$ cat config.mk
export PLATFORM = asap7
export DESIGN_NAME = dwc_bresp_merge
export DESIGN_NICKNAME = d
export VERILOG_FILES = /design/src/rtl/dwc_pkg.sv /design/src/rtl/dwc_sync_fifo.sv /design/src/rtl/dwc_bresp_merge.sv
export SDC_FILE = /design/constraint.sdc
export NUM_CORES = 1
export LEC_CHECK = 0
export BUFFER_PORTS_ARGS = -buffer_cell BUFx2_ASAP7_75t_R
export CORE_ASPECT_RATIO = 0.8
export CORE_UTILIZATION = 25
export CORNER = TC
export DETAILED_ROUTE_END_ITERATION = 7
export PLACE_DENSITY_LB_ADDON = 0.12
export SYNTH_ARGS = -nofsm -noshare
export SYNTH_HDL_FRONTEND = slang
export SYNTH_SLANG_ARGS = --single-unit
$ cat constraint.sdc
# times in ps, capacitances in fF
create_clock -name ACLK -period 425 [get_ports ACLK]
set_input_delay 21.25 -clock ACLK [delete_from_list [all_inputs] [get_ports ACLK]]
set_output_delay 21.25 -clock ACLK [all_outputs]
set_load 1 [all_outputs]
$ cat src/rtl/dwc_pkg.sv
// Shared definitions for the data-width-converter write-response path:
// BRESP encodings, merge FSM states and the worst-case response merge.
package dwc_pkg;

   localparam logic [1:0] RESP_OKAY   = 2'b00;
   localparam logic [1:0] RESP_EXOKAY = 2'b01;
   localparam logic [1:0] RESP_SLVERR = 2'b10;
   localparam logic [1:0] RESP_DECERR = 2'b11;

   typedef enum logic [1:0] {
      ST_IDLE    = 2'd0,
      ST_COLLECT = 2'd1,
      ST_HOLD    = 2'd2
   } merge_state_e;

   // EXOKAY ranks below OKAY so it only survives when every beat was EXOKAY.
   function automatic logic [1:0] resp_rank(input logic [1:0] resp);
      logic [1:0] rank;
      case (resp)
         RESP_EXOKAY: rank = 2'd0;
         RESP_OKAY:   rank = 2'd1;
         RESP_SLVERR: rank = 2'd2;
         default:     rank = 2'd3;
      endcase
      return rank;
   endfunction

   function automatic logic [1:0] resp_merge(input logic [1:0] a, input logic [1:0] b);
      return (resp_rank(b) > resp_rank(a)) ? b : a;
   endfunction

endpackage

$ cat src/rtl/dwc_sync_fifo.sv
// Registered synchronous FIFO, head readable the cycle after the push.
// Full accepts a write only alongside a read; reads of an empty FIFO are ignored.
module dwc_sync_fifo #(
   parameter int WIDTH = 8,
   parameter int DEPTH = 4
) (
   input  logic                             clk,
   input  logic                             rst_n,
   input  logic                             wr_en,
   input  logic [WIDTH-1:0]                 wr_dat,
   input  logic                             rd_en,
   output logic [WIDTH-1:0]                 rd_dat,
   output logic                             full,
   output logic                             empty,
   output logic [$clog2(DEPTH+1)-1:0]       level
);

   localparam int PTR_W = $clog2(DEPTH);
   localparam int LVL_W = $clog2(DEPTH+1);

   logic [WIDTH-1:0] mem [DEPTH];
   logic [PTR_W-1:0] wr_ptr;
   logic [PTR_W-1:0] rd_ptr;
   logic             do_wr;
   logic             do_rd;

   assign full   = (level == LVL_W'(DEPTH));
   assign empty  = (level == '0);
   assign do_rd  = rd_en & ~empty;
   assign do_wr  = wr_en & (~full | do_rd);
   assign rd_dat = mem[rd_ptr];

   always_ff @(posedge clk) begin
      if (do_wr) mem[wr_ptr] <= wr_dat;
   end

   always_ff @(posedge clk or negedge rst_n) begin
      if (!rst_n) begin
         wr_ptr <= '0;
         rd_ptr <= '0;
         level  <= '0;
      end else begin
         if (do_wr) wr_ptr <= (wr_ptr == PTR_W'(DEPTH-1)) ? '0 : wr_ptr + PTR_W'(1);
         if (do_rd) rd_ptr <= (rd_ptr == PTR_W'(DEPTH-1)) ? '0 : rd_ptr + PTR_W'(1);
         case ({do_wr, do_rd})
            2'b10:   level <= level + LVL_W'(1);
            2'b01:   level <= level - LVL_W'(1);
            default: level <= level;
         endcase
      end
   end

endmodule

$ cat src/rtl/dwc_bresp_merge.sv
// Merges cnt+1 slave B responses per command into one master B (worst BRESP, last BUSER), 1 cycle after the last beat.
// Slave B stalls while the FIFO is empty or a master B is pending with MASTER_BREADY low.
module dwc_bresp_merge
   import dwc_pkg::*;
#(
   parameter int ID_WIDTH       = 1,
   parameter int USER_WIDTH     = 1,
   parameter int CNT_WIDTH      = 4,
   parameter int CMD_FIFO_DEPTH = 4
) (
   input  logic                  ACLK,
   input  logic                  sysReset,
   input  logic                  cmd_wr_en,
   input  logic [ID_WIDTH-1:0]   cmd_wr_id,
   input  logic [CNT_WIDTH-1:0]  cmd_wr_cnt,
   output logic                  cmd_fifo_full,
   input  logic [ID_WIDTH-1:0]   SLAVE_BID,
   input  logic [1:0]            SLAVE_BRESP,
   input  logic [USER_WIDTH-1:0] SLAVE_BUSER,
   input  logic                  SLAVE_BVALID,
   output logic                  SLAVE_BREADY,
   output logic [ID_WIDTH-1:0]   MASTER_BID,
   output logic [1:0]            MASTER_BRESP,
   output logic [USER_WIDTH-1:0] MASTER_BUSER,
   output logic                  MASTER_BVALID,
   input  logic                  MASTER_BREADY,
   output logic                  id_mismatch_err,
   output logic                  cmd_overflow_err
);

   localparam int CMD_W = ID_WIDTH + CNT_WIDTH;
   localparam int LVL_W = $clog2(CMD_FIFO_DEPTH+1);

   merge_state_e          state, state_nxt;
   logic [CMD_W-1:0]      head_dat;
   logic [ID_WIDTH-1:0]   head_id;
   logic [CNT_WIDTH-1:0]  head_cnt;
   logic                  fifo_empty;
   logic [LVL_W-1:0]      fifo_level;
   logic [LVL_W-1:0]      level_nxt;
   logic [CNT_WIDTH-1:0]  sub_cnt;
   logic [1:0]            acc_resp;
   logic [USER_WIDTH-1:0] acc_user;
   logic [1:0]            merged_resp;
   logic                  slave_hs;
   logic                  last_beat;
   logic                  push_acc;
   logic                  bvalid_nxt;

   dwc_sync_fifo #(
      .WIDTH (CMD_W),
      .DEPTH (CMD_FIFO_DEPTH)
   ) u_cmd_fifo (
      .clk    (ACLK),
      .rst_n  (sysReset),
      .wr_en  (cmd_wr_en),
      .wr_dat ({cmd_wr_id, cmd_wr_cnt}),
      .rd_en  (last_beat),
      .rd_dat (head_dat),
      .full   (cmd_fifo_full),
      .empty  (fifo_empty),
      .level  (fifo_level)
   );

   assign head_id  = head_dat[CMD_W-1:CNT_WIDTH];
   assign head_cnt = head_dat[CNT_WIDTH-1:0];

   assign MASTER_BVALID    = (state == ST_HOLD);
   assign SLAVE_BREADY     = ~fifo_empty & (~MASTER_BVALID | MASTER_BREADY);
   assign slave_hs         = SLAVE_BVALID & SLAVE_BREADY;
   assign last_beat        = slave_hs & (sub_cnt == head_cnt);
   assign push_acc         = cmd_wr_en & (~cmd_fifo_full | last_beat);
   assign cmd_overflow_err = cmd_wr_en & cmd_fifo_full & ~last_beat;
   assign id_mismatch_err  = slave_hs & (SLAVE_BID != head_id);

   // First beat of a command seeds the merge so nothing leaks across commands.
   assign merged_resp = (sub_cnt == '0) ? SLAVE_BRESP : resp_merge(acc_resp, SLAVE_BRESP);

   always_comb begin
      bvalid_nxt = last_beat | (MASTER_BVALID & ~MASTER_BREADY);
      level_nxt  = fifo_level + LVL_W'(push_acc) - LVL_W'(last_beat);
      state_nxt  = state;
      if (bvalid_nxt)
         state_nxt = ST_HOLD;
      else if (level_nxt != '0)
         state_nxt = ST_COLLECT;
      else
         state_nxt = ST_IDLE;
   end

   always_ff @(posedge ACLK or negedge sysReset) begin
      if (!sysReset)
         state <= ST_IDLE;
      else
         state <= state_nxt;
   end

   always_ff @(posedge ACLK or negedge sysReset) begin
      if (!sysReset) begin
         sub_cnt      <= '0;
         acc_resp     <= '0;
         acc_user     <= '0;
         MASTER_BID   <= '0;
         MASTER_BRESP <= '0;
         MASTER_BUSER <= '0;
      end else if (slave_hs) begin
         if (last_beat) begin
            MASTER_BID   <= head_id;
            MASTER_BRESP <= merged_resp;
            MASTER_BUSER <= SLAVE_BUSER;
            sub_cnt      <= '0;
            acc_resp     <= '0;
            acc_user     <= '0;
         end else begin
            sub_cnt  <= sub_cnt + CNT_WIDTH'(1);
            acc_resp <= merged_resp;
            acc_user <= SLAVE_BUSER;
         end
      end
   end

endmodule

### Word level (Yosys, flattened, before mapping)

Memory sizes are Yosys's and may differ from the RTL's.
Index checks and enable logic that the tools add are counted.

* add/sub/neg operators: 7
* $mul: 0
* divide/modulo/power cells: 0
* magnitude comparators: 1
* equality and inequality tests: 12
* shift operators: 0
* mux-type cells: 13
* bitwise gates (word level): 19
* reduce and logical (&&, ||, !) cells: 7

Operators with widths (count)
* 2-bit equality test (second input constant): 6
* 2-bit two-way mux: 6
* 2-bit one-hot mux with 3 select lines: 2
* 1-bit bitwise AND: 10
* 2-bit by 1-bit equality test with 1-bit output (second input constant): 3
* 3-bit one-hot mux with 2 select lines: 1
* 1-bit NOT: 5
* 2-bit by 1-bit adder with 2-bit output (second input constant): 2
* 4-bit by 1-bit adder with 4-bit output (second input constant): 1
* 4-bit equality test: 1
* 2-bit logical NOT: 2
* 4-bit logical NOT: 1
* 4-bit two-way mux: 1
* 1-bit bitwise OR: 4
* 3-bit by 1-bit adder with 3-bit output: 1
* 3-bit by 1-bit adder with 3-bit output (second input constant): 1
* 3-bit equality test (second input constant): 1
* 3-bit logical NOT: 1
* 1-bit two-way mux: 3
* 3-bit nonzero test: 1
* 3-bit by 1-bit subtractor with 3-bit output: 1
* 3-bit by 1-bit subtractor with 3-bit output (second input constant): 1
* 2-bit > comparator: 1
* 2-bit AND reduction: 1
* 2 further kinds: 2

* register bits after elaboration: 19
* bits in latches: 0
* RAM bits: 20
* bits in read-only memories: 0
* logic and storage cells: 69
* memories kept: 1

Memories
* u_cmd_fifo.mem: depth 4, bits a word 5, read ports 1, clocked after memory_dff 0, wr ports 1, line dwc_sync_fifo.sv:21 `logic [WIDTH-1:0] mem [DEPTH];`

### Depth between registers and ports, before layout

Gate-level depths: netlist of the first run.

* depth after elaboration: 13
* gate-level depth with buffers: 9

### Modules after synthesis

From an unflattened synthesis of the first run, not the netlist that was laid out.

* cell total of the unflattened synthesis: 238
* area, all modules: 32.513 µm²

Modules (own cells, without submodules)
* dwc_sync_fifo: times used 1, cells each 157, area each 20.893 µm²
* dwc_bresp_merge: times used 1, cells each 81, area each 11.620 µm²

### Worst setup path before layout of the first run

OpenSTA, ideal clock, no wires.

* kind: register to register
* from: register u_cmd_fifo.rd_ptr[0]
* to: register u_cmd_fifo.wr_ptr[1]
* setup time: 28.3 ps
* data arrival time: 310.9 ps
* data required time: 396.7 ps
* path slack: 85.7 ps
* stages on the path, launching flop included: 9
* cell sequence: DFFASRHQNx1 -> BUFx12f -> NAND2x1 -> OA211x2 -> OR3x1 -> AOI211x1 -> AO31x2 -> AND3x1 -> XNOR2x1

* cells in the longest elaborated chain, start to end: 6

Ends and longest elaborated chain
* from (decl): line dwc_sync_fifo.sv:23 `logic [PTR_W-1:0] rd_ptr;`
* from (signal assigned): line dwc_sync_fifo.sv:44 `if (do_rd) rd_ptr <= (rd_ptr == PTR_W'(DEPTH-1)) ? '0 : rd_ptr + PTR_W'(1);`
* memory 4 x 5 bit
* 4-bit equality test: line dwc_bresp_merge.sv:71 `assign last_beat = slave_hs & (sub_cnt == head_cnt);`
* 1-bit bitwise AND: line dwc_bresp_merge.sv:71
* 1-bit bitwise AND: line dwc_sync_fifo.sv:29 `assign do_rd = rd_en & ~empty;`
* 1-bit bitwise OR: line dwc_sync_fifo.sv:30 `assign do_wr = wr_en & (~full | do_rd);`
* 1-bit bitwise AND: line dwc_sync_fifo.sv:30
* to (signal assigned): line dwc_sync_fifo.sv:43 `if (do_wr) wr_ptr <= (wr_ptr == PTR_W'(DEPTH-1)) ? '0 : wr_ptr + PTR_W'(1);`
* to (decl): line dwc_sync_fifo.sv:22 `logic [PTR_W-1:0] wr_ptr;`

Every way passes these cells.
A chain may end at the register's enable or synchronous reset.

### Worst setup path after layout of the first run

* from: register u_cmd_fifo.rd_ptr[0]
* to: output cmd_overflow_err

* cells in the longest elaborated chain, start to end: 5

Ends and longest elaborated chain
* memory 4 x 5 bit
* 4-bit equality test: line dwc_bresp_merge.sv:71
* 1-bit bitwise AND: line dwc_bresp_merge.sv:71
* 1-bit NOT: line dwc_bresp_merge.sv:73 `assign cmd_overflow_err = cmd_wr_en & cmd_fifo_full & ~last_beat;`
* 1-bit bitwise AND: line dwc_bresp_merge.sv:73
* to (decl): line dwc_bresp_merge.sv:28 `output logic cmd_overflow_err`

Every way passes these cells.

==> results.md, run 1 <==
- Relative slew slack: 0.706
- Num rows: 36
- Worst slack, placed: around 55 ps
- Starting Density: 0.258
- Final WL: between 600 and 700 microns
- Total CTS buffers: 5
- Antenna cells: 0
- Initial DRC Count: 30
- I/O pins: 23
- Mapped Area: 31.3 sq um
- Hold crit path type: input port to flip-flop
- Area delta synth->final: 16.6%
- CTS H-tree depth: 2
- Max-cap violation count: 0
- Share of layout cells above drive strength 1: 0.359
- Clock latency on the worst-skew pair: 57 ps
- Multi-input gate area: 15.5 sq um
- DRC: 0
- Post-CTS setup buffer count: 0
- CTS Sinks: 39
- Min setup slack post-route: about 25 ps
- First-pass GRT wire length: slightly below 1000 microns
- Non-Filler Instances: 356
- Root Buffer: BUFx4
- Most used DFF post-synth: DFFHQNx1
- Port bufs: 22
- Final Total Pwr: 0.000629 W
- CTS tree: done
- Critical Path AT: 379 ps
- Placement Cell Area: 35.2 sq um
- RSZ-0062 raised after global routing: no
- Final Skew: 3.71 ps
- Final HPWL DP: 472 microns
- Cells after Synth: around 230
- #FFs+latches synth: 39
- CP Launch Type: flip-flop
- Pre-Repair DR Iteration Count: 3
- Vias in the first global route: 1939
- Wire per inst: 1.74 microns
- Routability cong.: 0.525
- Fin crit share: 0.941
- Final hold violation count: 0
- Max frequency: around 2500 MHz
- Die W: 14.5 microns
- Pwr Density: between 15000 and 20000 mW/mm^2
- Fin crit period: 400 ps
- Outcome: finished, final reports clean
- Worst Path Max Fanout: 22
- Setup TNS: 0 ps
- Worst slew pin tran: 94.2 ps
- Die Ht: 12.0 microns
- Clock transition at path regs: 25 ps
- Vias: 2087
- Detail Route Antenna Nets: 0
- Die area: about 170 sq um
- Syn_area_per_cell: 0.135 sq um
- Crit Path Category: flip-flop to primary output
- Slew Limit Fails: 0
- VDD IR max: 2500 uV
- Number of distinct library cells after synthesis: 34
- Yosys warns: 1
- Endpoint class of the critical path: primary output
- Clk buf depth: 2
- Core area: ~120 sq um
- Vias per Instance: 5.86
- Post-CTS sizing: 0
- Final nets: 297
- Placed cells: 340
- P_leak: about 26 nW
- GR Util All Layers: 0.0451
- Register area: 13.0 sq um
- Largest net degree at the start of global routing: 23
- Filler cells: 597
- Finished layout cell area: 36.5 sq um
- Async set or reset register ratio after synthesis: 0.487
- Fraction of the yosys area taken by sequential cells: 0.417
- Final setup violating endpoints: 0
- Congestion Overflow GR: 0
- Crit path required time: 404 ps
[layout make-up]
type                            count  area share
Multi-Input combinational cell    147       0.426
Tie cell                           19      0.0228
Sequential cell                    39       0.357
Clock buffer                        7      0.0180
Tap cell                           72      0.0576
Inverter                           36      0.0432
Timing Repair Buffer               35      0.0735
Clock inverter                      1     0.00200
[per-layer routing]
| layer | wire length (microns) | part of all wire | track usage | vias up |
|---|---|---|---|---|
| M6 | 0 | 0 | 0 | 0 |
| M7 | 0 | 0 | 0 | - |
| M2 | 319 | 0.52 | 0.123 | 1152 |
| M3 | 252 | 0.41 | 0.0703 | 57 |
| M4 | 27 | 0.044 | 0.0159 | 18 |
| M5 | 19 | 0.031 | 0.0146 | 0 |
| M1 | - | - | - | 860 |
[metrics by stage]
| step | hold slack [ps] | utilization |
|---|---|---|
| 2_1_floorplan | 0.0873 | - |
| 3_3_place_gp | 38.0 | 0.290 |
| 3_5_place_dp | 37.9 | 0.290 |
| 4_1_cts | 0.722 | 0.301 |
| 5_1_grt | 0.160 | 0.301 |
| 6_report | 1.58 | 0.301 |
[critical path, cell delays in order, from the launching register on]
cell and delay [ps]:
DFFASRHQNx1 57, BUFx3 42, NAND2x1 14, OA211x2 40, OR3x1 36, AOI211x1 27
AO31x2 56, NOR2x1 20, BUFx2 24
[registers in the layout, summed over array words and instances, names as in the netlist]
signal	count
sub_cnt	4
MASTER_BUSER	1
acc_resp	2
u_cmd_fifo.wr_ptr	2
state	2
u_cmd_fifo.mem	20
u_cmd_fifo.level	3
u_cmd_fifo.rd_ptr	2
MASTER_BRESP	2
MASTER_BID	1
[cells in the final DEF (no fill, tap or decap), types with 7 or more instances in the layout]
master,n
INVx1,36
BUFx2,32
AND3x1,31
AO21x2,20
DFFHQNx1,20
DFFASRHQNx1,19
TIEHIx1,19
NAND2x1,15
NOR2x1,10
OR3x1,10
OA211x2,9
OA21x2,7
[cell families after synthesis]
group           Yosys count  share of synthesized area
compound gates           57                      0.212
xor+xnor                  8                     0.0415
buf+inv                  44                     0.0853
flops                    39                      0.417
other cells               1                    0.00140
simple gates             82                      0.243
[path summary, 6_finish.rpt]
kind,end,cells past startpoint,slack (ps),start
worst min register to register,acc_resp[0]$_DFFE_PN0P_,1,56,acc_resp[0]$_DFFE_PN0P_
worst max-delay path,cmd_overflow_err,8,25,u_cmd_fifo.rd_ptr[0]$_DFFE_PN0P_
worst max register to register,u_cmd_fifo.mem[1][4]$_DFFE_PP_,9,52,u_cmd_fifo.rd_ptr[0]$_DFFE_PN0P_
min in group asynchronous,MASTER_BRESP[0]$_DFFE_PN0P_,3,3,sysReset
worst min-delay path,u_cmd_fifo.mem[0][0]$_DFFE_PP_,3,2,cmd_wr_cnt[0]
max in group asynchronous,u_cmd_fifo.wr_ptr[1]$_DFFE_PN0P_,3,394,sysReset
[cell usage after synthesis (2+ instances only)]
cell,n,share of area
OA211x2,9,0.034
XNOR2x2,6,0.031
NAND2x2,4,0.019
AO211x2,2,0.015
OA21x2,7,0.023
INVx1,36,0.050
DFFASRHQNx1,19,0.23
OR3x1,10,0.028
AO21x1,6,0.017
NOR2x1,10,0.028
AND4x1,2,0.0065
AOI21x1,2,0.0075
OAI21x1,5,0.019
BUFx3,4,0.011
BUFx12f,2,0.017
DFFHQNx1,20,0.19
NAND2x1,15,0.042
AO21x2,20,0.065
AND2x2,6,0.017
OA33x2,2,0.0093
AND3x1,31,0.087
[timing repair]
item,CTS,global route
setup endpoints to repair,0,0
hold endpoints to repair,25,0
hold buffers,8,0
[report_power, final]
part	leakage (nW)	switching, W	internal [W]	total, W
registers	7.99	0.0000384	0.000198	0.000236
clock network	0.810	0.0000378	0.0000269	0.0000647
logic	17.2	0.000162	0.000167	0.000329
total	26.0	0.000238	0.000391	0.000629
No activity file was read; power rests on OpenSTA's default activity.
==> run 2: changes to the inputs <==
Settings changed: CELL_PAD_IN_SITES_DETAIL_PLACEMENT from default to 0, CELL_PAD_IN_SITES_GLOBAL_PLACEMENT from default to 1.
Clock period 425 ps to 410 ps, I/O delays scaled along.
==> run 2 against run 1 <==
Final cell count increased by 1.4%. Critical path depth is 1 higher. Non-clock buffer count grew 5. Via count up 1.7%. Sequential cell count did not move. Clock skew is 0.16 ps lower. Clock power rose by 6.8%. Register-to-register slack lost 8 ps. Critical endpoint unchanged. Largest cell class unchanged.
==> results.md, run 2 (synthesized netlist as in run 1, its figures left out) <==
- Pwr Density: 17800 mW/mm^2 (was 17300 mW/mm^2)
- Total CTS buffers: 5 (unchanged)
- Placement Cell Area: 35.3 sq um (was 35.2 sq um)
- Worst slew pin tran: 90.7 ps (was 94.2 ps)
- Final HPWL DP: 481 microns (was 472 microns)
- Crit Path Category: flip-flop to primary output (unchanged)
- Routability cong.: 0.522 (was 0.525)
- Wire per inst: 1.72 microns (was 1.74 microns)
- Vias per Instance: 5.88 (was 5.86)
- Fin crit share: 0.914
- I/O pins: 23 (unchanged)
- Finished layout cell area: 36.9 sq um (was 36.5 sq um)
- Congestion Overflow GR: 0 (unchanged)
- Final nets: 302 (was 297)
- Clk buf depth: 2 (unchanged)
- Hold crit path type: input port to asynchronous set/reset pin (was input port to flip-flop)
- Num rows: 36 (unchanged)
- Register area: 13.0 sq um (unchanged)
- CTS tree: done (unchanged)
- Core area: 121 sq um (unchanged)
- Commonest non-fill, non-tap cell in the layout: INVx1 (unchanged)
- Most frequent cells in the layout: INVx1 (36), BUFx2 (34), AND3x1 (31) (was INVx1 (36), BUFx2 (32), AND3x1 (31))
- Critical Path AT: 354 ps (was 379 ps)
- Area delta synth->final: 18.0% (was 16.6%)
- M2 Wirelength: 302 microns (was 319 microns)
- Antenna cells: 0 (unchanged)
- Top Registers: u_cmd_fifo.mem: 20 flops, sub_cnt: 4 flops, u_cmd_fifo.level: 3 flops (unchanged)
- CTS Sinks: 39 (unchanged)
- RSZ-0062 raised after global routing: no (unchanged)
- Final setup violating endpoints: 0 (unchanged)
- P_leak: 26.5 nW (was 26.0 nW)
- Routed wl M4: 34 microns (was 27 microns)
- Launch point of the worst reg-to-reg path: u_cmd_fifo.rd_ptr[0]$_DFFE_PN0P_ (unchanged)
- Fin crit period: about 370 ps
- Most flop-heavy register: u_cmd_fifo.mem (unchanged)
- CP endpoint: cmd_overflow_err (unchanged)
- Share of layout cells above drive strength 1: 0.370 (was 0.359)
- Multi-input gate area: 15.5 sq um (unchanged)
- Die W: 14.5 microns (unchanged)
- Slew Limit Fails: 0 (unchanged)
- Outcome: finished, final reports clean (unchanged)
- WHS: 1.40 ps (was 1.58 ps)
- Post-CTS sizing: 0 (unchanged)
- Crit path required time: 390 ps (was 404 ps)
- GR Util All Layers: 0.0446 (was 0.0451)
- Cell depth of the worst flop-to-flop path: 10 (was 9)
- Largest net degree at the start of global routing: 23 (unchanged)
- Filler cells: 615 (was 597)
- CTS H-tree depth: 2 (unchanged)
- Die area: 174 sq um (unchanged)
- Final core utilization: 0.304 (was 0.301)
- Root Buffer: BUFx4 (unchanged)
- Final WL: 622 microns (was 619 microns)
- Pre-Repair DR Iteration Count: 4 (was 3)
- Reg2Reg Setup Slack: 44 ps (was 52 ps)
- Starting Density: 0.258 (unchanged)
- Final Total Pwr: 0.000658 W (was 0.000629 W)
- Clock latency on the worst-skew pair: 57 ps (about the same)
- Endpoint class of the critical path: primary output (unchanged)
- Routed wl M3: 261 microns (was 252 microns)
- Reg-to-Reg End: u_cmd_fifo.mem[1][3]$_DFFE_PP_ (was u_cmd_fifo.mem[1][4]$_DFFE_PP_)
- Max-cap violation count: 0 (unchanged)
- Worst Path Max Fanout: 22 (unchanged)
- First-pass GRT wire length: 973 microns (was 991 microns)
- Relative slew slack: 0.717 (was 0.706)
- CP Launch Type: flip-flop (unchanged)
- Final hold violation count: 0 (unchanged)
- Largest register FFs: 20 (unchanged)
- Max frequency: 2670 MHz
- Port bufs: 22 (unchanged)
- DRC: 0 (unchanged)
- Setup TNS: 0 ps (unchanged)
- VDD IR max: 2400 uV (was 2500 uV)
- Clock transition at path regs: 25 ps (about the same)
- Die Ht: 12.0 microns (unchanged)
- Detail Route Antenna Nets: 0 (unchanged)
- Vias: 2122 (was 2087)
- Final Skew: 3.54 ps (was 3.71 ps)
- Initial DRC Count: 42 (was 30)
- Vias in the first global route: 1995 (was 1939)
- Crit path from: u_cmd_fifo.rd_ptr[0]$_DFFE_PN0P_ (unchanged)
## run 2: changes by cell type in the layout (fill, tap and decap cells not counted), sizes merged
cell / delta
BUF: +5
## run 2: critical path, stage by stage, from the launching register on
cell and delay [ps]:
DFFASRHQNx1 61, BUFx6f 30, NAND2x1 12, OA211x2 39, OR3x1 36, AOI211x1 26
AO31x2 28, BUFx3 25, NOR2x1 12, BUFx2 23
## run 2: timing repair
action	in CTS	in global routing
setup buffers	1	0
hold buffers	10	1
hold endpoints to repair	34	1
setup endpoints to repair	1	0
## run 2: report_power, final
part / internal, W / total, W / switching (W) / leakage, nW
registers: 0.000205 / 0.000246 / 0.0000410 / 7.99
logic: 0.000176 / 0.000344 / 0.000168 / 17.7
clock network: 0.0000300 / 0.0000691 / 0.0000391 / 0.878
total: 0.000411 / 0.000658 / 0.000248 / 26.5
## run 2: how the worst min path moves through the flow
stage	startpoint	endpoint	slack, ps	cells past startpoint
after floorplan	sysReset	MASTER_BID$_DFFE_PN0P_	-0.7	0
after global placement	sysReset	u_cmd_fifo.level[2]$_DFFE_PN0P_	37	1
after detailed placement	sysReset	u_cmd_fifo.level[2]$_DFFE_PN0P_	38	1
after CTS	SLAVE_BRESP[1]	MASTER_BRESP[1]$_DFFE_PN0P_	0.2	4
after global routing	SLAVE_BRESP[1]	MASTER_BRESP[1]$_DFFE_PN0P_	0.9	4
final	sysReset	u_cmd_fifo.level[2]$_DFFE_PN0P_	1	3
## run 2: per-layer routing
layer  vias to the layer above  part of all wire  global-route usage
M5                           0             0.037              0.0176
M4                          20             0.055              0.0132
M7                           -                 0                   0
M3                          66              0.42              0.0748
M6                           0                 0                   0
M1                         869                 -                   -
M2                        1167              0.49               0.115
## run 2: metrics by stage
step / worst slack, ps / std cells
after CTS: 31.8 / 360
after detailed placement: 49.1 / 341
final: 35.2 / 361
after floorplan: 70.7 / 249
after global placement: 49.7 / 341
after global routing: 22.7 / 361
## run 2: cell type report
type	count	area share
Clock inverter	1	0.00197
Tie cell	19	0.0225
Sequential cell	39	0.353
Multi-Input combinational cell	147	0.421
Timing Repair Buffer	40	0.0833
Clock buffer	7	0.0190
Tap cell	72	0.0569
Inverter	36	0.0427
